==> src/rtl/alu_muldiv_sequencer_pkg.sv <==
// Shared types and constants for the multiply/divide issue-and-collect sequencer.
package alu_muldiv_sequencer_pkg;

    localparam int unsigned DATA_W          = 32;
    localparam int unsigned HALF_W          = 16;
    localparam int unsigned OP_W            = 2;
    localparam int unsigned MUL_LATENCY_DEF = 18;
    localparam int unsigned DIV_LATENCY_DEF = 30;
    localparam int unsigned CNT_W_DEF       = 6;

    typedef enum logic [OP_W-1:0] {
        OP_MULU = 2'd0,
        OP_MULS = 2'd1,
        OP_DIVU = 2'd2,
        OP_DIVS = 2'd3
    } op_e;

    typedef enum logic [1:0] {
        ST_IDLE   = 2'd0,
        ST_WAIT   = 2'd1,
        ST_FINISH = 2'd2
    } state_e;

    typedef struct packed {
        logic n;
        logic z;
        logic v;
        logic c;
    } flags_t;

    // True for the two divide opcodes.
    function automatic logic op_is_div(input op_e o);
        return (o == OP_DIVU) || (o == OP_DIVS);
    endfunction

endpackage

==> src/rtl/muldiv_result_pack.sv <==
// Selects the unit output for the latched op, packs it into 68000 format and
// derives condition codes, including divide-overflow detection.
module muldiv_result_pack
    import alu_muldiv_sequencer_pkg::*;
(
    input  op_e               op,
    input  logic [DATA_W-1:0] operand1,
    input  logic [DATA_W-1:0] divu_quotient,
    input  logic [HALF_W-1:0] divu_remainder,
    input  logic [DATA_W-1:0] divs_quotient,
    input  logic [HALF_W-1:0] divs_remainder,
    input  logic [DATA_W-1:0] mulu_result,
    input  logic [DATA_W-1:0] muls_result,
    output logic [DATA_W-1:0] result_c,
    output flags_t            flags_c
);

    logic [HALF_W-1:0] quot;
    logic [HALF_W-1:0] rem;
    logic              ovf;

    // Result selection, packing and flag generation.
    always_comb begin
        result_c = '0;
        flags_c  = '0;
        quot     = '0;
        rem      = '0;
        ovf      = 1'b0;
        case (op)
            OP_MULU, OP_MULS: begin
                result_c  = (op == OP_MULU) ? mulu_result : muls_result;
                flags_c.n = result_c[DATA_W-1];
                flags_c.z = (result_c == '0);
            end
            default: begin
                if (op == OP_DIVU) begin
                    quot = divu_quotient[HALF_W-1:0];
                    rem  = divu_remainder;
                    ovf  = |divu_quotient[DATA_W-1:HALF_W];
                end else begin
                    // Signed quotient must fit in 16 bits: bits [31:15] all equal.
                    quot = divs_quotient[HALF_W-1:0];
                    rem  = divs_remainder;
                    ovf  = !((&divs_quotient[DATA_W-1:HALF_W-1]) ||
                             !(|divs_quotient[DATA_W-1:HALF_W-1]));
                end
                if (ovf) begin
                    // Destination register is left unchanged on overflow.
                    result_c  = operand1;
                    flags_c.v = 1'b1;
                end else begin
                    result_c  = {rem, quot};
                    flags_c.n = quot[HALF_W-1];
                    flags_c.z = (quot == '0);
                end
            end
        endcase
    end

endmodule

==> src/rtl/alu_muldiv_sequencer.sv <==
// Issue-and-collect controller: one MULU/MULS/DIVU/DIVS at a time through the
// pipelined multiply/divide unit, with divide-by-zero trap and overflow flags.
module alu_muldiv_sequencer
    import alu_muldiv_sequencer_pkg::*;
#(
    parameter int unsigned MUL_LATENCY = MUL_LATENCY_DEF,
    parameter int unsigned DIV_LATENCY = DIV_LATENCY_DEF,
    parameter int unsigned CNT_W       = CNT_W_DEF
) (
    input  logic              clock,
    input  logic              reset_n,
    input  logic              start,
    input  logic [OP_W-1:0]   op,
    input  logic [DATA_W-1:0] operand1,
    input  logic [DATA_W-1:0] operand2,
    output logic [DATA_W-1:0] mdu_operand1,
    output logic [DATA_W-1:0] mdu_operand2,
    input  logic [DATA_W-1:0] divu_quotient,
    input  logic [HALF_W-1:0] divu_remainder,
    input  logic [DATA_W-1:0] divs_quotient,
    input  logic [HALF_W-1:0] divs_remainder,
    input  logic [DATA_W-1:0] mulu_result,
    input  logic [DATA_W-1:0] muls_result,
    output logic              busy,
    output logic              done,
    output logic [DATA_W-1:0] result,
    output logic              flag_n,
    output logic              flag_z,
    output logic              flag_v,
    output logic              flag_c,
    output logic              div_by_zero
);

    state_e            state_q;
    state_e            state_d;
    logic [CNT_W-1:0]  cnt_q;
    logic [CNT_W-1:0]  cnt_d;
    logic [CNT_W-1:0]  lat_c;
    op_e               op_q;
    logic [DATA_W-1:0] hold_q;
    logic              dz_q;
    logic              div0_c;
    logic              load_c;
    logic              dz_load_c;
    logic              capture_c;
    logic              busy_d;
    logic [DATA_W-1:0] pack_result_c;
    flags_t            pack_flags_c;

    assign div0_c = op_is_div(op_e'(op)) && (operand2[HALF_W-1:0] == '0);
    assign lat_c  = op_is_div(op_e'(op)) ? CNT_W'(DIV_LATENCY) : CNT_W'(MUL_LATENCY);

    // State register.
    always_ff @(posedge clock or negedge reset_n) begin
        if (!reset_n) begin
            state_q <= ST_IDLE;
        end else begin
            state_q <= state_d;
        end
    end

    // Next state and latency counter; FINISH accepts a new request like IDLE.
    always_comb begin
        state_d = state_q;
        cnt_d   = cnt_q;
        case (state_q)
            ST_WAIT: begin
                cnt_d = cnt_q - CNT_W'(1);
                if (cnt_q == CNT_W'(1)) begin
                    state_d = ST_FINISH;
                end
            end
            ST_IDLE, ST_FINISH: begin
                state_d = ST_IDLE;
                if (start) begin
                    if (div0_c) begin
                        state_d = ST_FINISH;
                    end else begin
                        state_d = ST_WAIT;
                        cnt_d   = lat_c;
                    end
                end
            end
            default: state_d = ST_IDLE;
        endcase
    end

    // Control strobes for the datapath registers.
    always_comb begin
        load_c    = 1'b0;
        dz_load_c = 1'b0;
        capture_c = 1'b0;
        busy_d    = 1'b0;
        case (state_q)
            ST_WAIT: busy_d = 1'b1;
            ST_IDLE, ST_FINISH: begin
                capture_c = (state_q == ST_FINISH);
                if (start) begin
                    busy_d    = 1'b1;
                    load_c    = !div0_c;
                    dz_load_c = div0_c;
                end
            end
            default: ;
        endcase
    end

    muldiv_result_pack u_pack (
        .op             (op_q),
        .operand1       (mdu_operand1),
        .divu_quotient  (divu_quotient),
        .divu_remainder (divu_remainder),
        .divs_quotient  (divs_quotient),
        .divs_remainder (divs_remainder),
        .mulu_result    (mulu_result),
        .muls_result    (muls_result),
        .result_c       (pack_result_c),
        .flags_c        (pack_flags_c)
    );

    // Datapath registers: operand freeze, counter, result and status outputs.
    always_ff @(posedge clock or negedge reset_n) begin
        if (!reset_n) begin
            cnt_q        <= '0;
            op_q         <= OP_MULU;
            mdu_operand1 <= '0;
            mdu_operand2 <= '0;
            hold_q       <= '0;
            dz_q         <= 1'b0;
            busy         <= 1'b0;
            done         <= 1'b0;
            div_by_zero  <= 1'b0;
            result       <= '0;
            flag_n       <= 1'b0;
            flag_z       <= 1'b0;
            flag_v       <= 1'b0;
            flag_c       <= 1'b0;
        end else begin
            cnt_q       <= cnt_d;
            busy        <= busy_d;
            done        <= capture_c;
            div_by_zero <= capture_c && dz_q;
            if (load_c) begin
                op_q         <= op_e'(op);
                mdu_operand1 <= operand1;
                mdu_operand2 <= operand2;
                dz_q         <= 1'b0;
            end
            // Divide-by-zero keeps the unit operands untouched.
            if (dz_load_c) begin
                hold_q <= operand1;
                dz_q   <= 1'b1;
            end
            if (capture_c) begin
                if (dz_q) begin
                    result <= hold_q;
                    flag_n <= 1'b0;
                    flag_z <= 1'b0;
                    flag_v <= 1'b0;
                    flag_c <= 1'b0;
                end else begin
                    result <= pack_result_c;
                    flag_n <= pack_flags_c.n;
                    flag_z <= pack_flags_c.z;
                    flag_v <= pack_flags_c.v;
                    flag_c <= pack_flags_c.c;
                end
            end
        end
    end

endmodule

==> config.mk <==
export PLATFORM = ihp-sg13g2
export DESIGN_NAME = alu_muldiv_sequencer
export DESIGN_NICKNAME = d
export VERILOG_FILES = /design/src/rtl/alu_muldiv_sequencer_pkg.sv /design/src/rtl/muldiv_result_pack.sv /design/src/rtl/alu_muldiv_sequencer.sv
export SDC_FILE = /design/constraint.sdc
export NUM_CORES = 1
export LEC_CHECK = 0
export BUFFER_PORTS_ARGS = -buffer_cell sg13g2_buf_2
export CORE_MARGIN = 20
export CORE_UTILIZATION = 46
export CTS_CLUSTER_DIAMETER = 200
export CTS_CLUSTER_SIZE = 6
export DETAILED_ROUTE_END_ITERATION = 8
export PLACE_DENSITY = 0.73
export SETUP_SLACK_MARGIN = 0.1
export SYNTH_ARGS = -nofsm -noshare
export SYNTH_HDL_FRONTEND = slang
export SYNTH_SLANG_ARGS = --single-unit
==> constraint.sdc <==
create_clock -name clock -period 1.5 [get_ports clock]
set_input_delay 0.3 -clock clock [delete_from_list [all_inputs] [get_ports clock]]
set_output_delay 0.3 -clock clock [all_outputs]
set_load 0.01 [all_outputs]
### After elaboration in Yosys (flattened, before gate mapping)

Index checks and enable logic that the tools add are counted.

| word-level totals | value |
|---|---|
| word-level logic and storage cells | 78 |
| register bits | 145 |
| bits of input ports | 229 |

| operators by class | value |
|---|---|
| equality and inequality tests | 10 |
| muxes and demuxes | 33 |
| add/subtract/negate cells | 1 |
| reduce and logical (&&, ||, !) cells | 20 |

Operators with widths:

| kind | number |
|---|---|
| $mux W32 | 4 |
| $mux W16 | 3 |
| $logic_not A16 Y1 | 2 |
| $logic_not A32 Y1 | 1 |
| $reduce_and A17 Y1 | 1 |
| $reduce_or A17 Y1 | 1 |
| $reduce_or A16 Y1 | 1 |
| $mux W1 | 15 |
| $mux W6 | 2 |
| $pmux W6 S2 | 1 |
| $mux W2 | 5 |
| $eq A2 B2 Y1 const B | 4 |
| $eq A6 B1 Y1 const B | 1 |
| $ne A2 B2 Y1 const B | 3 |
| $sub A6 B1 Y6 const B | 1 |
| $eq A2 B1 Y1 const B | 2 |
| $logic_not A2 Y1 | 2 |
| $mux W4 | 1 |
| $pmux W2 S2 | 1 |
| $reduce_bool A2 Y1 | 2 |
| $reduce_or A2 Y1 | 2 |
| $logic_not A1 Y1 | 3 |
| $reduce_and A3 Y1 | 1 |
| $logic_and A1 B1 Y1 | 2 |
| other kinds (2) | 3 |

### Longest topological paths before layout

Gate-level depths: netlist of run 1.

| depth | value |
|---|---|
| depth in word-level cells | 9 |
| mapped depth | 9 |
| depth with buffers taken out | 6 |

### Modules after synthesis

Synthesis of run 1 repeated with hierarchy kept, for this count alone.

| unflattened totals | value |
|---|---|
| cells, all modules | 777 |
| area, all modules | 14485.5 um2 |

By module, submodules not included:

| module | area an instance (um2) | times used | cells each |
|---|---|---|---|
| alu_muldiv_sequencer | 11261.9 | 1 | 476 |
| muldiv_result_pack | 3223.5 | 1 | 301 |

### Worst setup path before layout of run 1

OpenSTA, ideal clock, no wires.

| path | value |
|---|---|
| path kind | input -> register |
| from | input port operand2[11] |
| to | register cnt_q[2] |
| buffers on the path | 2 |
| stages | 7 |
| required time | 1.383 ns |
| setup time | 0.117 ns |
| path slack | 0.269 ns |
| arrival | 1.114 ns |
| cell sequence | nor4_2 > nand4_1 > o21ai_1 > buf_8 > and2_2 > buf_8 > a21o_1 |

| between the ends | value |
|---|---|
| word-level cells in the longest chain between the ends | 4 |

Ends and longest elaborated chain:

| item | line | text |
|---|---|---|
| from (decl) | alu_muldiv_sequencer.sv:15 | `input logic [DATA_W-1:0] operand2,` |
| $logic_not A16 Y1 | alu_muldiv_sequencer.sv:50 | `assign div0_c = op_is_div(op_e'(op)) && (operand2[HALF_W-1:0] == '0);` |
| $logic_and A1 B1 Y1 | alu_muldiv_sequencer.sv:50 |  |
| $ne A2 B2 Y1 (no line) | n/a |  |
| $reduce_and A3 Y1 (no line) | n/a |  |
| to (signal assigned) | alu_muldiv_sequencer.sv:139 | `cnt_q <= cnt_d;` |
| to (decl) | alu_muldiv_sequencer.sv:36 | `logic [CNT_W-1:0] cnt_q;` |

Every way passes these cells.
A chain may end at the register's enable or synchronous reset.

### Worst setup path in the final report of run 1

| path | value |
|---|---|
| from | register op_q[0] |
| to | register result[16] |

| between the ends | value |
|---|---|
| word-level cells in the longest chain between the ends | 6 |
| elaborated cells on any way between the ends | 11 |
| those cells by class | eq/ne: 2; mux: 7; reduce/logical: 2 |

Ends and longest elaborated chain:

| item | line | text |
|---|---|---|
| from (decl) | alu_muldiv_sequencer.sv:39 | `op_e op_q;` |
| from (signal assigned) | alu_muldiv_sequencer.sv:144 | `op_q <= op_e'(op);` |
| $eq A2 B2 Y1 | muldiv_result_pack.sv:36 | `if (op == OP_DIVU) begin` |
| $mux W1 | muldiv_result_pack.sv:36 |  |
| $mux W1 | muldiv_result_pack.sv:29 | `case (op)` |
| $mux W32 | muldiv_result_pack.sv:47 | `if (ovf) begin` |
| $mux W32 * | muldiv_result_pack.sv:29 |  |
| $mux W32 * | alu_muldiv_sequencer.sv:155 | `if (dz_q) begin` |
| to (signal assigned) | alu_muldiv_sequencer.sv:156 | `result <= hold_q;` |
| to (signal assigned) | alu_muldiv_sequencer.sv:162 | `result <= pack_result_c;` |
| to (decl) | alu_muldiv_sequencer.sv:26 | `output logic [DATA_W-1:0] result,` |

Mark *: on every way between the ends. The rest lies on a longest branch, timed or not. The select of a mux whose other input is x is not followed.

==> flow_summary_export.csv, run 1 <==
group,metric,value,unit
status,status,"finished with violations",
status,failed_checks,"fanout limit",
job,drv_cap,0,
layout,final_nets,1463,
synth,ys_types,35,
clocking,clkTransAtPathRegs,30,ps
routing,vias,7736,
layout,n_antenna_cell,0,
routing,via_per_inst,6.204,
global_route,grt_use_total,0.1138,
worst_setup_path,critPathTopFamily,"simple AND/OR/NAND/NOR gates",
power,p_seq_frac,0.459,
synth,synth-seq-cells,145,
power,vdd.ir_drop.worst,11.40,mV
worst_setup_path,slowest_stage,"a221oi_1",
timing,setup_violations,0,
placed_design,post-dp-hpwl,35.73,mm
timing,rsz0062_at_grt,"true",
synth,yosys_warnings,1,
power,clkPwrFrac,0.282,
worst_setup_path,required,1740,ps
die,start_util,0.4759,
worst_setup_path,end_kind,"flip-flop",
timing,tightest_slew,254.2,ps
global_route,grt_pass1_wl,61.50,mm
synth,synth_top_area_share,0.4781,
clocking,cts_buffers,49,
die,die_y,219.7,µm
clocking,cts_tree,"done",
worst_hold_path,hold_path_startpoint,"operand2[26]",
power,pwr_density_cell,820.4,nW/µm²
power,switching_power,0.004041,W
clocking,cts_hold_buf,0,
placed_design,io_buffers,330,
worst_setup_path,max_stage_delay,240,ps
routing,ant_nets,0,
routing,drc,0,
routing,drt-initial-drc-count,473,
synth,yosysTopAreaCell,"dfrbpq_1",
synth,synth_cells,772,
worst_setup_path,path_class,"flip-flop to flip-flop",
timing,relSlewSlack,0.8986,
global_route,use_metal2,0.2609,
clocking,clk_latency,370,ps
timing,holdWs,123.9,ps
power,leakage,860.1,nW
worst_setup_path,cp_max_fo,7,
timing,fanout_violations,1,
die,die_w,219.7,µm
layout,final_cell_mix,"351 x buf_2, 143 x dfrbpq_1, 130 x mux2_1",
worst_hold_path,min_path_type,"input pin to flip-flop",
synth,yosysSeqAreaShare,0.4781,
die,nWellTaps,0,
global_route,busiest_layer,"Metal2",
clocking,cts_buffer_depth,3,
timing,clock_skew,5.167,ps
synth,syn_nets,1001,
layout,final_core_util,0.6382,
global_route,overflow,0,
clocking,htreeDepth,5,
worst_setup_path,timing.rr.start,"op_q[0]",
synth,synthTopCellsByArea,"dfrbpq_1 48%, mux2_1 16%, o21ai_1 4.6%",
synth,syn_area_per_cell,19.24,µm²
worst_setup_path,crit_chain,"buf_8 > nor2b_2 > and4_1 > nand3_1 > buf_8 > buf_8 > a221oi_1 > o21ai_1",
die,core,31210,µm²
worst_setup_path,crit_top_cell,"buf_8",
power,switching_share,0.2473,
global_route,use_metal3,0.1977,
timing,fmax,0.7412,GHz
synth,syn_area,14860,µm²
global_route,use_metal4,0.003213,
global_route,grt_pass1_vias,8124,
timing,hold_viol,0,
layout,drive_above_1_share,0.3472,
die,io_pins,332,
power,combPwrFrac,0.259,
layout,area_growth,34.10,%
worst_setup_path,startpoint_type,"flip-flop",
die,rows,46,
global_route,grt_max_degree,17,
timing,fin_setup_tns,0,ps
worst_setup_path,arrival,1590,ps
global_route,grt_antenna_before_repair,0,
placed_design,place_congestion,0.6168,
clocking,cts_root_buf,"buf_8",
routing,drt_first_pass_iters,5,
die,dieArea,48270,µm²
timing,finalCritPeriodShare,0.8995,
power,intPower,0.01230,W
timing,slew_violations,0,
routing,wl_per_cell,34.54,µm
layout,final_common_cell,"buf_2",
worst_setup_path,crit_start,"op_q[0]",
timing,layout_min_cycle_time,1349,ps
routing,drt_wl_total,43.07,mm
clocking,clock-sinks,145,
worst_setup_path,crit_buf_inv,3,
power by group through the flow:
stage               logic, W  clock network (W)  registers [W]
floorplan            0.00224                  0        0.00756
global placement     0.00410                  0        0.00752
detailed placement   0.00417                  0        0.00752
CTS                  0.00418            0.00462        0.00750
global route         0.00455            0.00482        0.00762
finish               0.00423            0.00461        0.00751
routing by layer:
layer	vias up	routed length, µm	part of all wire
Metal3	173	21040	0.49
Metal5	-	0	0
Metal4	0	1172	0.027
Metal2	3653	20860	0.48
Metal1	3910	-	-
metrics by stage:
stage	area, µm²	std cells	total power, W	setup WS [ps]
after floorplan	14860	772	0.009795	269.4
after global placement	18210	1175	0.01162	-233.1
after detailed placement	18220	1176	0.01169	-217.7
after CTS	19820	1240	0.01631	108.0
after global routing	19920	1247	0.01699	92.60
final	19920	1247	0.01634	150.8
worst register-to-register path, stage by stage (launching register included):
cell      delay [ps]
dfrbpq_2         200
buf_8             80
nor2b_2           90
and4_1           160
nand3_1          140
buf_8            130
buf_8             80
a221oi_1         240
o21ai_1          110
cell families after synthesis:
| family | after synthesis | share of synthesized area |
|---|---|---|
| DFF | 145 | 0.4781 |
| buffers and inverters | 80 | 0.07096 |
| muxes | 130 | 0.1588 |
| AOI/OAI and AO/OA | 236 | 0.1695 |
| other | 1 | 0.0004885 |
| and+or+nand+nor | 180 | 0.1221 |
synth_stat cells, drive strengths merged:
library cell and n:
and4 4, and3 1, nor3 6, nand4 8, tielo 1, or3 1
a221oi 32, a21oi 70, and2 17, dfrbpq 145, nand3b 18, nand2 23
or4 4, nor2b 29, a21o 53, inv 7, nor2 8, mux2 130
nand2b 21, nor4 35, or2 2, buf 73, o21ai 75, nand3 3
a22oi 6
timing repair:
action / CTS / global route
pin swaps: 1 / 11
resized for setup: 1 / 11
setup endpoints to repair: 1 / 29
setup buffers: 0 / 7
sequential cells by signal, indices dropped and copies added, names as in the netlist, 2 cells and up:
signal / count
op_q: 2
result: 32
mdu_operand2: 32
cnt_q: 6
mdu_operand1: 32
hold_q: 32
state_q: 2
worst paths after layout:
check / to / slack, ps / depth (start not counted)
min reg2reg: hold_q[2] / 310 / 1
max reg2reg: result[16] / 150 / 8
max in group asynchronous: mdu_operand1[13] / 720 / 4
max: result[16] / 150 / 8
min: mdu_operand2[26] / 120 / 2
min in group asynchronous: mdu_operand2[23] / 200 / 1
area by class of cell:
type | instances | area (µm²)
Fill cell | 1560 | 11290
Sequential cell | 145 | 7107
Multi-Input combinational cell | 546 | 6708
Timing Repair Buffer | 484 | 4471
Clock buffer | 49 | 1504
Clock inverter | 15 | 81.65
Inverter | 7 | 43.55
Tie cell | 1 | 7.258
No activity file was read; power rests on OpenSTA's default activity.
==> run 2, diff against run 1 <==
CTS_BUF_LIST = sg13g2_buf_16   (was unset)
SLEW_MARGIN = 20   (was unset)
==> run 2 against run 1 <==
Effect of this change: the run still ends with fanout limit unresolved; non-clock buffer count shrank 2; flip-flop and latch count stayed put; clock power increased by 39%; clock skew down 1.5 ps; combinational power about the same; first-iteration DRC count down 7.6%; core utilization up 2.2 points; highest routed layer is now Metal5; setup slack improved by 17 ps; largest power group unchanged; total power up 11%; sequential share of layout area is 1.2 points lower.
==> flow_summary_export.csv, run 2 (synthesis gave the netlist of run 1 again) <==
group,metric,value,unit
global_route,grt_use_total,0.1138,
global_route,grt_pass1_vias,8157,
clocking,htreeDepth,5,
worst_setup_path,reg2reg_to,"flag_z",
worst_hold_path,min_path_type,"input pin to flip-flop",
worst_setup_path,cp_max_fo,6,
timing,relSlewSlack,0.8984,
job,drv_cap,0,
timing,fmax,0.7509,GHz
clocking,cts_hold_buf,0,
worst_setup_path,startpoint_type,"flip-flop",
timing,setup_violations,0,
die,io_pins,332,
worst_setup_path,end_kind,"flip-flop",
global_route,grt_antenna_before_repair,0,
worst_setup_path,worstRegToRegCells,7,
clocking,cts_root_buf,"buf_16",
timing,slew_violations,0,
layout,final_nets,1461,
routing,drt_wl_total,42.97,mm
routing,via_per_inst,6.184,
routing,drt_first_pass_iters,5,
die,nWellTaps,0,
die,die_y,219.7,µm
routing,drc,0,
placed_design,io_buffers,330,
clocking,cts_buffers,49,
worst_setup_path,required,1670,ps
timing,tightest_slew,254.7,ps
worst_setup_path,reg2reg_slack,170,ps
clocking,clock-sinks,145,
clocking,clkTransAtPathRegs,20,ps
timing,fanout_violations,1,
layout,drive_above_1_share,0.3478,
power,vdd.ir_drop.worst,14.08,mV
routing,vias,7699,
placed_design,post-dp-hpwl,35.73,mm
power,leakage,844.6,nW
layout,nFillCells,1479,
placed_design,place_congestion,0.6168,
timing,hold_viol,0,
routing,ant_nets,0,
layout,area_growth,38.72,%
status,status,"finished with violations",
global_route,grt_pass1_wl,61.47,mm
layout,final_core_util,0.6602,
worst_setup_path,crit_start,"op_q[1]",
power,pwr_density_cell,881.1,nW/µm²
layout,final_common_cell,"buf_2",
layout,design_area,20610,µm²
die,die_w,219.7,µm
global_route,overflow,0,
placed_design,placed_cell_area,18220,µm²
worst_setup_path,arrival,1500,ps
worst_setup_path,cp-endpoint,"flag_z",
layout,final_cell_mix,"351 x buf_2, 143 x dfrbpq_1, 130 x mux2_1",
layout,n_antenna_cell,0,
die,start_util,0.4759,
timing,layout_min_cycle_time,1332,ps
worst_setup_path,timing.rr.start,"op_q[1]",
die,dieArea,48270,µm²
worst_setup_path,path_class,"flip-flop to flip-flop",
die,rows,46,
timing,clock_skew,3.692,ps
routing,wl_per_cell,34.52,µm
clocking,cts_buffer_depth,3,
timing,rsz0062_at_grt,"false",
clocking,cts_tree,"done",
global_route,grt_max_degree,17,
clocking,clk_latency,290,ps
status,failed_checks,"fanout limit",
die,core,31210,µm²
timing,finalCritPeriodShare,0.8878,
routing,drt-initial-drc-count,437,
==> run 2: changes by cell type in the layout (fill, tap and decap cells not counted), sizes merged <==
cell  before  now
buf      533  531
==> run 2: how the worst min path moves through the flow <==
stage / from / to / slack [ps] / cells past startpoint
floorplan: cnt_q[4] / cnt_q[4] / 300 / 2
global placement: flag_v / flag_v / 290 / 2
detailed placement: flag_v / flag_v / 300 / 2
CTS: operand1[26] / hold_q[26] / 180 / 2
global route: operand2[25] / mdu_operand2[25] / 180 / 2
finish: operand2[26] / mdu_operand2[26] / 210 / 2
==> run 2: power breakdown <==
part           switching (W)  internal (W)
clock network        0.00167       0.00475
logic                0.00201       0.00220
registers           0.000606       0.00691
total                0.00429        0.0139
==> run 2: timing repair <==
action	4_1_cts	5_1_grt
cloned	0	0
gates resized for setup	1	9
setup endpoints to repair	1	29
setup buffers	0	5
pin swaps	1	8
==> run 2: worst max-delay path, stage by stage (launching register included) <==
cell and delay, ps:
dfrbpq_2 210, or2_2 160, nor4_2 200, buf_2 140
nand4_1 90, a221oi_1 210, buf_2 130, or3_1 80
==> run 2: metrics by stage <==
step           hold WS [ps]  setup WS, ps  cells  total power [W]  TNS, ps
5_1_grt               183.5         87.66   1245          0.01880        0
3_3_place_gp          287.5        -233.1   1175          0.01162   -396.7
6_report              208.3         168.2   1245          0.01816        0
4_1_cts               180.6         108.8   1240          0.01813        0
3_5_place_dp          298.2        -217.7   1176          0.01169    -1178
2_1_floorplan         295.3         269.4    772         0.009795        0
==> run 2: area by class of cell <==
type	instances	area, µm²	share of cell area
clock buffers	49	2223	0.1079
repair buffers	482	4438	0.2154
flip-flops and latches	145	7107	0.3449
tie cells	1	7.258	0.0003522
multi-input cells	546	6708	0.3255
inverters	7	43.55	0.002113
clock inverters	15	81.65	0.003962
==> run 2: routing by layer <==
metal | wire length [µm] | global-route usage
Metal5 | 6 | 0
Metal4 | 1164 | 0.002203
Metal3 | 21020 | 0.1973
Metal2 | 20790 | 0.2627
==> run 3, diff against run 2 <==
PLACE_DENSITY = unset   (was 0.73)
PLACE_DENSITY_LB_ADDON = 0.1   (was unset)
SYNTH_HIERARCHICAL = 1   (was unset)
==> run 3 against run 2 <==
Effect of this change: the run ends with fanout limit, setup timing unresolved; total power increased by 2.3%; wire length decreased by 3.5%; first-iteration DRC count increased by 21%; clock power about the same; die area decreased by 2.0%; core utilization increased by 1.9 points; critical path depth increased by 3; non-clock buffer count increased by 18; global-route usage decreased by 0.076 points; maximum frequency decreased by 11%; sequential share of layout area decreased by 0.31 points; highest routed layer is now Metal4.
==> flow_summary_export.csv, run 3 <==
group,metric,value,unit
status,status,"finished with violations",
status,failed_checks,"fanout limit, setup timing",
layout,seq_area,7154,µm²
layout,n_antenna_cell,0,
power,clkPwrFrac,0.345,
synth,syn_area,14490,µm²
timing,fanout_violations,1,
clocking,clkTransAtPathRegs,20,ps
routing,highest_layer,"Metal4",
power,intPower,0.01410,W
global_route,grt_use_total,0.1131,
synth,syn_nets,1006,
routing,drc,0,
worst_setup_path,required,1660,ps
power,combPwrFrac,0.263,
global_route,grt_max_degree,17,
power,p_seq_frac,0.391,
synth,yosysTopAreaCell,"dfrbpq_1",
routing,drt_first_pass_iters,4,
placed_design,post-dp-hpwl,33.93,mm
die,die_w,217.5,µm
power,pwr_density_cell,887.5,nW/µm²
global_route,grt_pass1_wl,60.17,mm
synth,synth_cells,777,
placed_design,place_congestion,0.6098,
timing,tightest_slew,333.0,ps
global_route,overflow,0,
routing,via_per_inst,5.999,
timing,hold_viol,0,
routing,drt-initial-drc-count,530,
job,drv_cap,0,
clocking,clk_latency,290,ps
timing,setup_violations,1,
timing,relSlewSlack,0.8672,
power,leakage,807.2,nW
routing,wl_metal3,18.67,mm
layout,nFillCells,1447,
routing,wl_per_cell,32.34,µm
clocking,cts_tree,"done",
worst_setup_path,end_kind,"flip-flop",
routing,wl_metal2,21.48,mm
routing,ant_nets,0,
synth,yosysSeqAreaShare,0.4938,
synth,synth_flop_cell,"dfrbpq_1",
layout,final_common_cell,"buf_2",
timing,clock_skew,5.264,ps
timing,holdWs,208.3,ps
global_route,grt_pass1_vias,8042,
routing,vias,7691,
clocking,cts_buffers,49,
synth,synth-seq-cells,146,
die,core,30800,µm²
clocking,htreeDepth,5,
synth,synth.most_common_cell,"dfrbpq_1",
timing,fmax,0.6663,GHz
placed_design,io_buffers,331,
synth,yosys_warnings,4,
timing,layout_min_cycle_time,1501,ps
synth,ys_types,33,
timing,postLayoutSetupSlackWorst,-0.7530,ps
die,start_util,0.4704,
clocking,cts_buffer_depth,3,
timing,slew_violations,0,
die,dieArea,47290,µm²
synth,syn_area_per_cell,18.64,µm²
synth,synthTopCellsByArea,"dfrbpq_1 49%, mux2_1 15%, a21oi_1 6.3%",
clocking,clock-sinks,146,
power,total_power,0.01858,W
worst_setup_path,path_class,"flip-flop to flip-flop",
layout,drive_above_1_share,0.3612,
die,nWellTaps,0,
routing,wl_metal4,1.314,mm
timing,finalCritPeriodShare,1.001,
timing,rsz0062_at_grt,"true",
layout,area_growth,44.50,%
routing,drt_wl_total,41.47,mm
worst_setup_path,cp_max_fo,6,
synth,yosys-top-cells-count,"146 x dfrbpq_1, 120 x mux2_1, 101 x a21oi_1",
die,die_y,217.5,µm
global_route,grt_antenna_before_repair,0,
timing,fin_setup_tns,-0.7530,ps
clocking,cts_root_buf,"buf_16",
layout,multiInputGateArea,6565,µm²
worst_setup_path,arrival,1660,ps
power,switching_share,0.2412,
layout,final_core_util,0.6797,
die,rows,46,
layout,final_nets,1499,
synth,synth_top_area_share,0.4938,
worst_setup_path,startpoint_type,"flip-flop",
power,switching_power,0.004482,W
power,vdd.ir_drop.worst,18.22,mV
die,io_pins,332,
worst_hold_path,min_path_type,"input pin to flip-flop",
layout,final_cell_mix,"349 x buf_2, 145 x dfrbpq_1, 120 x mux2_1",
run 3: changes by cell type after synthesis, sizes merged, moves of 12 or more:
cell,change
a21oi,+32
buf,-15
nor2b,+27
a21o,-34
a221oi,-15
nor2,+47
a22oi,+12
nand3b,-15
o21ai,-39
run 3: final cells by class:
cell class | count | area share
clock inverters | 14 | 0.003640
flip-flops and latches | 146 | 0.3418
multi-input cells | 557 | 0.3136
tie cells | 1 | 0.0003467
repair buffers | 500 | 0.2306
inverters | 15 | 0.003901
clock buffers | 49 | 0.1062
run 3: worst paths after layout:
check | start | endpoint | cells past startpoint | slack, ps
max | op_q[0] | result[2] | 10 | -0.8
min | operand2[29] | mdu_operand2[29] | 2 | 210
max reg2reg | op_q[0] | result[2] | 10 | -0.8
min reg2reg | result[31] | result[31] | 2 | 300
max in group asynchronous | reset_n | result[6] | 3 | 720
min in group asynchronous | reset_n | mdu_operand2[5] | 2 | 380
run 3: logic make-up after synthesis:
kind of cell	count (synthesis)	share of synthesized area
other	1	0.0005010
DFF	146	0.4938
AOI/OAI and AO/OA	192	0.1340
buffers and inverters	73	0.06037
muxes	123	0.1557
and+or+nand+nor	242	0.1557
run 3: layer usage:
layer	up-vias	track usage
Metal1	3917	-
Metal2	3603	0.2836
Metal3	171	0.1802
Metal4	0	0
Metal5	-	0
run 3: worst max-delay path: stages (launching register included):
cell and delay (ps):
dfrbpq_2 210, nand4_1 130, nor4_2 160, a22oi_1 140
buf_2 110, a21o_2 160, buf_4 100, o21ai_1 100
nor2b_1 120, a21oi_1 50, a21oi_1 90
run 3: power groups by stage:
stage          combinational, W  clock (W)  sequential (W)
2_1_floorplan           0.00264          0         0.00735
3_3_place_gp            0.00458          0         0.00729
3_5_place_dp            0.00462          0         0.00730
4_1_cts                 0.00473    0.00646         0.00728
5_1_grt                 0.00532    0.00665         0.00738
6_report                0.00489    0.00642         0.00727
run 3: through the flow:
stage | cells | setup slack [ps] | cell area (µm²)
after global placement | 1213 | -217.6 | 18360
after detailed placement | 1213 | -228.4 | 18360
final | 1282 | -0.7530 | 20930
after CTS | 1279 | 30.08 | 20750
after floorplan | 777 | -12.76 | 14530
after global routing | 1282 | -93.32 | 20930
run 3: timing repair:
item	CTS	global route
resized for setup	19	25
setup endpoints to repair	34	34
setup buffers	3	3
pin swaps	23	10
endpoints found under the hold margin	0	0
hold buffers	0	0
